## config.mk

```make
export PLATFORM = asap7
export DESIGN_NAME = sk6812_frame_sched
export DESIGN_NICKNAME = d
export VERILOG_FILES = /design/src/rtl/sk6812_frame_sched.sv
export SDC_FILE = /design/constraint.sdc
export NUM_CORES = 1
export LEC_CHECK = 0
export BUFFER_PORTS_ARGS = -buffer_cell BUFx2_ASAP7_75t_R
export CAP_MARGIN = 20
export CORE_UTILIZATION = 56
export CORNER = WC
export CTS_BUF_LIST = BUFx16f_ASAP7_75t_R
export DETAILED_ROUTE_END_ITERATION = 12
export PLACE_DENSITY_LB_ADDON = 0.3
export SKIP_CTS_REPAIR_TIMING = 1
export SLEW_MARGIN = 25
export SYNTH_ARGS = -nofsm -noshare
export SYNTH_HDL_FRONTEND = slang
export SYNTH_SLANG_ARGS = --single-unit
```

## constraint.sdc

```tcl
# times in ps, capacitances in fF
create_clock -name sys_clk -period 740 [get_ports sys_clk]
set_input_delay 74 -clock sys_clk [delete_from_list [all_inputs] [get_ports sys_clk]]
set_output_delay 74 -clock sys_clk [all_outputs]
set_load 1 [all_outputs]
```

## src/rtl/sk6812_frame_sched.sv

```systemverilog
// SK6812 frame scheduler: reads NUM_LED pixels from RAM, streams them to the bit
// encoder over valid/ready, waits for the line to go idle, then holds the latch gap.
module sk6812_frame_sched #(
    parameter int NUM_LED     = 8,
    parameter int ADDR_W      = 3,
    parameter int PIX_W       = 32,
    parameter int RST_CYC     = 4000,
    parameter int REFRESH_CYC = 50000
) (
    input  logic              sys_clk,
    input  logic              sys_nrst,
    input  logic              start,
    input  logic              auto_en,
    output logic              rd_en,
    output logic [ADDR_W-1:0] rd_addr,
    input  logic [PIX_W-1:0]  rd_data,
    output logic              pix_valid,
    output logic [PIX_W-1:0]  pix_data,
    input  logic              pix_ready,
    input  logic              enc_idle,
    output logic              busy,
    output logic              frame_done
);

    localparam int GAP_W = $clog2(RST_CYC + 1);
    localparam int REF_W = $clog2(REFRESH_CYC + 1);
    localparam logic [ADDR_W-1:0] LAST_IDX = ADDR_W'(NUM_LED - 1);
    localparam logic [GAP_W-1:0]  GAP_LAST = GAP_W'(RST_CYC - 1);
    localparam logic [REF_W-1:0]  REF_LAST = REF_W'(REFRESH_CYC - 1);

    typedef enum logic [2:0] {
        ST_IDLE,
        ST_FETCH,
        ST_WAIT,
        ST_SEND,
        ST_DRAIN,
        ST_LATCH
    } state_t;

    state_t            state_reg;
    logic [ADDR_W-1:0] idx_reg;
    logic [GAP_W-1:0]  gap_reg;
    logic [REF_W-1:0]  ref_reg;
    logic              ref_hit;
    logic              trigger;

    // The frame_done cycle is already IDLE, but a request landing there is dropped.
    assign ref_hit = auto_en && (ref_reg == REF_LAST);
    assign trigger = (state_reg == ST_IDLE) && !frame_done && (start || ref_hit);

    always_ff @(posedge sys_clk or negedge sys_nrst) begin
        if (!sys_nrst) begin
            state_reg  <= ST_IDLE;
            idx_reg    <= '0;
            gap_reg    <= '0;
            ref_reg    <= '0;
            rd_en      <= 1'b0;
            rd_addr    <= '0;
            pix_valid  <= 1'b0;
            pix_data   <= '0;
            busy       <= 1'b0;
            frame_done <= 1'b0;
        end else begin
            rd_en      <= 1'b0;
            frame_done <= 1'b0;

            // Free-running period counter; wraps even when the slot is missed mid-frame.
            if (!auto_en || trigger || (ref_reg == REF_LAST))
                ref_reg <= '0;
            else
                ref_reg <= ref_reg + 1'b1;

            case (state_reg)
                ST_IDLE: begin
                    if (trigger) begin
                        rd_en     <= 1'b1;
                        rd_addr   <= idx_reg;
                        busy      <= 1'b1;
                        state_reg <= ST_FETCH;
                    end
                end
                ST_FETCH: state_reg <= ST_WAIT;
                ST_WAIT: begin
                    pix_data  <= rd_data;
                    pix_valid <= 1'b1;
                    state_reg <= ST_SEND;
                end
                ST_SEND: begin
                    if (pix_valid && pix_ready) begin
                        pix_valid <= 1'b0;
                        if (idx_reg == LAST_IDX) begin
                            state_reg <= ST_DRAIN;
                        end else begin
                            idx_reg   <= idx_reg + 1'b1;
                            rd_addr   <= idx_reg + 1'b1;
                            rd_en     <= 1'b1;
                            state_reg <= ST_FETCH;
                        end
                    end
                end
                ST_DRAIN: begin
                    if (enc_idle) begin
                        gap_reg   <= '0;
                        state_reg <= ST_LATCH;
                    end
                end
                ST_LATCH: begin
                    if (gap_reg == GAP_LAST) begin
                        frame_done <= 1'b1;
                        busy       <= 1'b0;
                        idx_reg    <= '0;
                        state_reg  <= ST_IDLE;
                    end else begin
                        gap_reg <= gap_reg + 1'b1;
                    end
                end
                default: state_reg <= ST_IDLE;
            endcase
        end
    end

endmodule

```

==> metrics, run 1 <==
Simple-Gate Fraction of Synth Area 24.4%; share of cells above drive strength 1 approximately a third; starting density of the core 57.1%; final WL 908 um; Adder-Cell Fraction of Synth Area 0%; commonest non-fill, non-tap cell in the layout BUFx2; DR pass1 iterations 3; final hold viol count 0; Ys Warns 1; M3 Wirelength 432 um; CP Capture Type flop; crit share post-route 76.2%; Power Dens Cells 6290 nW/um2; M2 wire length 342 um; WS Path Type flop to flop; # diodes 0; clock root buffer BUFx16f; core area 89.8 um2; Setup-failing EPs final 0; largest family of logic cells by synthesized area simple AND/OR/NAND/NOR gates; vias in the first global route 3428; Routed Antenna Nets 0; nets 537; post-synth top area share 53.9%; CP max FO 8; compound-gate portion of the synthesized area 12.2%; Inserted Clock Buffers 9; clock sink total 73; cell taking the most area after synthesis DFFASRHQNx1; Core Rows 35; Post-synth ARST share 100%; Via-to-Cell Ratio 6.24; input/output buffers 76; sum of negative setup slack 0 ps; top_reg_cell synth DFFASRHQNx1; Final Critical Period 564 ps; clock-pin slew on the worst setup and hold paths 15 ps; Max-slew headroom 42.8%; CTS tree done; overall routing resource usage roughly 8.5%; P_leak about 650 nW; Syn Inst Count approximately 350; CTS Buffer Depth 2; detailed placement HPWL around 680 um; CP arrival 597 ps; worst slew pin tran 183 ps; Largest register FFs 32; Clock Latency Late Sink 66 ps; Area contributors post-synth DFFASRHQNx1, AND2x2, AO21x1; Hold WS 10.6 ps; GP Congestion 0.524; #FFs+latches synth 73; register area share after synthesis 53.9%; Syn Std Cell Area between 50 and 60 um2; min-delay worst type input port to async pin; Filler cells around 460; RSZ-0062 raised after global routing no; R2R Setup Slk 176 ps; vias between 3000 and 4000; Final Slew Violations 0; XOR/XNOR Fraction of Synth Area 2.50%; I/O Pins 77; drt wl/cell 1.58 um; status completed; area growth from synthesis to layout 26.9%; CP Data Required Time between 700 and 800 ps; DR DRC count 0; critical path startpoint category flop; Reg area 27.7 um2; multi-input logic area 20.1 um2; DR WL M4 about 96 um; pin count of the biggest net entering global routing 50; r2r worst-path depth 6; FF-to-FF End ref_reg[15]; Distinct cells, synth 29; Critical R2R Launch ref_reg[0]; overflow left after global routing 0; maxcap violations 0; DR iter-0 viols around 110; die area 134 um2; final setup skew 5.57 ps; Post-Route Utilization 72.5%; fmax 1770 MHz; wire length of the first global-routing pass 1.52 mm; Die Wd roughly 12 um; Die Span Y 11.6 um; htree depth 3; peak supply drop 0.00247 V; commonest cells after routing, fill and taps aside BUFx2, DFFASRHQNx1, TIEHIx1; syn_area_per_cell 0.147 um2
layout make-up:
class                   instances  area share [%]
repair buffers                 84            10.0
clock buffers                   9            4.43
inverters                      52            3.49
multi-input cells             206            30.8
clock inverters                 6           0.672
flip-flops and latches         73            42.5
well taps                      70            3.13
tie cells                      73            4.90
cells in the mapped netlist, types with 7 or more instances:
library cell  count
DFFASRHQNx1      73
INVx1            52
NOR2x1            7
AND2x2           37
OR4x1             7
AND3x1           28
OR2x2             8
NAND2x1          16
AO21x1           35
OAI21x1           9
BUFx2            15
OR3x1            19
power breakdown:
part           leakage [nW]  total (mW)  switching, mW  internal [mW]
combinational           413       0.151         0.0717         0.0790
sequential              163       0.153         0.0226          0.130
clock                  70.0       0.105         0.0376         0.0675
total                   646       0.409          0.132          0.277
logic make-up after synthesis:
group	count (synthesis)
AO/OA/AOI/OAI	61
buffers and inverters	68
flip-flops	73
AND/OR/NAND/NOR	137
other	1
XOR/XNOR	8
critical path, stage by stage, from the launching register on:
cell and delay [ps]:
DFFASRHQNx1 115, OR4x1 102, OR4x2 92, OR4x2 85, OR3x1 55, XOR2x2 54, AND2x4 26
routing by layer:
metal / track usage, % / part of all wire, % / vias to the layer above
M1: - / - / 1365
M7: 0 / 0 / -
M4: 2.85 / 11 / 46
M3: 16.5 / 48 / 244
M6: 0 / 0 / 0
M5: 3.08 / 4.1 / 0
M2: 20.0 / 38 / 1919
through the flow:
step	setup slack, ps	area (um2)	total power [mW]	std cells
4_1_cts	178	64.6	0.410	571
5_1_grt	165	65.1	0.425	573
3_3_place_gp	191	61.0	0.301	553
2_1_floorplan	203	54.5	0.264	420
3_5_place_dp	181	61.3	0.304	556
6_report	176	65.1	0.409	573
worst max path at each step:
stage | start | endpoint | cells after the start
after detailed placement | ref_reg[0] | ref_reg[15] | 6
after global routing | ref_reg[0] | ref_reg[15] | 6
final | ref_reg[0] | ref_reg[15] | 6
after global placement | ref_reg[0] | ref_reg[15] | 6
after CTS | ref_reg[0] | ref_reg[15] | 6
after floorplan | ref_reg[0] | ref_reg[15] | 7
Note: power is estimated with default switching activity, not from simulation.
==> inputs of run 2 (changes only) <==
CORE_UTILIZATION = 51   (was 56)
clock period = 510 ps   (was 740 ps; I/O delays follow)
==> metrics, run 2 (same netlist as run 1, synthesis figures left out) <==
Crit-path slowest cell DFFASRHQNx1; nets 553 (+3.0%); share of cells above drive strength 1 34.6% (+2.0 points); final WL 945 um (+4.1%); Post-Route Utilization 68.1% (-4.4 points); Setup-failing EPs final 0 (unchanged); Max-slew headroom 34.6% (-8.2 points); final setup skew 4.59 ps (-0.980 ps); CTS tree done; core area 97.1 um2 (+8.1%); crit share post-route 96.1% (+20 points); FF-to-FF End ref_reg[15]; Via-to-Cell Ratio 6.21 (-0.45%); Placed Instance Area 62.7 um2 (+2.3%); CP max FO 4 (-4); R2R Setup Slk 20 ps (-156 ps); critical path startpoint category flop; htree depth 3 (unchanged); area growth from synthesis to layout 28.9%; overall routing resource usage 8.14% (-0.41 points); DR top layer M5; Clock Latency Late Sink 65 ps (about the same); Final Cell Area 66.2 um2 (+1.6%); worst slew pin tran 209 ps (+26.2 ps); starting density of the core 52.9% (-4.3 points); P_leak 665 nW (+2.9%); Final Slew Violations 0 (unchanged); status completed; final hold viol count 0 (unchanged); Die Wd 12.0 um (+4.0%); CP Capture Type flop; die area 145 um2 (+8.1%); maxcap violations 0 (unchanged); CP arrival 522 ps (-75 ps); Die Span Y 12.0 um (+4.0%); Hold WS 22.8 ps (+12.2 ps); Inserted Clock Buffers 9 (unchanged); DR pass1 iterations 4 (+1); WS Path Type flop to flop; peak supply drop 0.00432 V (+75%); min-delay worst type input port to async pin; M3 Wirelength 450 um (+4.2%); overflow left after global routing 0 (unchanged); DR iter-0 viols 59 (-44%); clock root buffer BUFx16f; vias 3676 (+2.9%); CP Cell Sequence OR4x2, OR4x2, OR4x2, OR3x1, XOR2x2, AND2x4; DR WL M4 94 um (-2.1%); Power Dens Cells 9140 nW/um2 (+45%); Core Rows 36 (+2.9%); sum of negative setup slack 0 ps (unchanged); drt wl/cell 1.60 um (+0.73%); clock sink total 73 (unchanged); CP max stage delay 92 ps (-24 ps); commonest non-fill, non-tap cell in the layout BUFx2; detailed placement HPWL 711 um (+4.2%); Final Critical Period 490 ps (-74.1 ps); Largest register FFs 32 (unchanged); r2r worst-path depth 6 (unchanged); pin count of the biggest net entering global routing 46 (-8.0%); GP Congestion 0.547 (+4.4%); M2 wire length 355 um (+3.8%); # diodes 0 (unchanged); commonest cells after routing, fill and taps aside BUFx2, DFFASRHQNx1, TIEHIx1; Routed Antenna Nets 0 (unchanged); DR DRC count 0 (unchanged); CTS Buffer Depth 2 (unchanged); CP Data Required Time 542 ps (-231 ps); vias in the first global route 3373 (-1.6%); Critical R2R Launch ref_reg[4]; I/O Pins 77 (unchanged); clock-pin slew on the worst setup and hold paths 16 ps (about the same); wire length of the first global-routing pass 1.56 mm (+2.2%); Crit path top cell by count OR4x2; RSZ-0062 raised after global routing no; fmax 2040 MHz (+15%); input/output buffers 76 (unchanged)
## run 2: worst max path at each step
stage,from,end,slack [ps],cells after the start
finish,ref_reg[4],ref_reg[15],20,6
detailed placement,ref_reg[4],ref_reg[15],23,6
CTS,ref_reg[4],ref_reg[15],18,6
floorplan,ref_reg[0],ref_reg[15],-22,7
global placement,ref_reg[4],ref_reg[15],26,6
global route,ref_reg[4],ref_reg[15],11,6
## run 2: per-layer routing
layer  vias to the layer above  track usage (%)
M7                           -                0
M6                           0                0
M5                           0             3.54
M4                          48             2.23
M3                         222             15.5
M2                        2008             19.0
M1                        1398                -
## run 2: through the flow
stage          setup WS, ps  cells  power [mW]
6_report               20.1    592       0.605
5_1_grt                11.2    592       0.626
4_1_cts                18.4    592       0.607
3_5_place_dp           23.1    576       0.448
3_3_place_gp           25.9    574       0.443
2_1_floorplan         -21.7    420       0.382
## run 2: cell type report
| cell class | instances | area [um2] |
|---|---|---|
| Clock inverter | 7 | 0.569 |
| Clock buffer | 9 | 2.89 |
| Fill cell | 480 | 30.9 |
| Timing Repair Buffer | 100 | 7.38 |
| Inverter | 52 | 2.27 |
| Tap cell | 72 | 2.10 |
| Multi-Input combinational cell | 206 | 20.1 |
| Tie cell | 73 | 3.19 |
| Sequential cell | 73 | 27.7 |
## run 2: power breakdown
part / internal, mW / switching [mW]
Combinational: 0.118 / 0.112
Sequential: 0.189 / 0.0265
Clock: 0.0996 / 0.0588
## run 2: critical path, delay by kind of cell (launching register included)
| kind | cells | cell delay (ps) |
|---|---|---|
| simple gates | 5 | 313 |
| xor+xnor | 1 | 53 |
| flops | 1 | 92 |
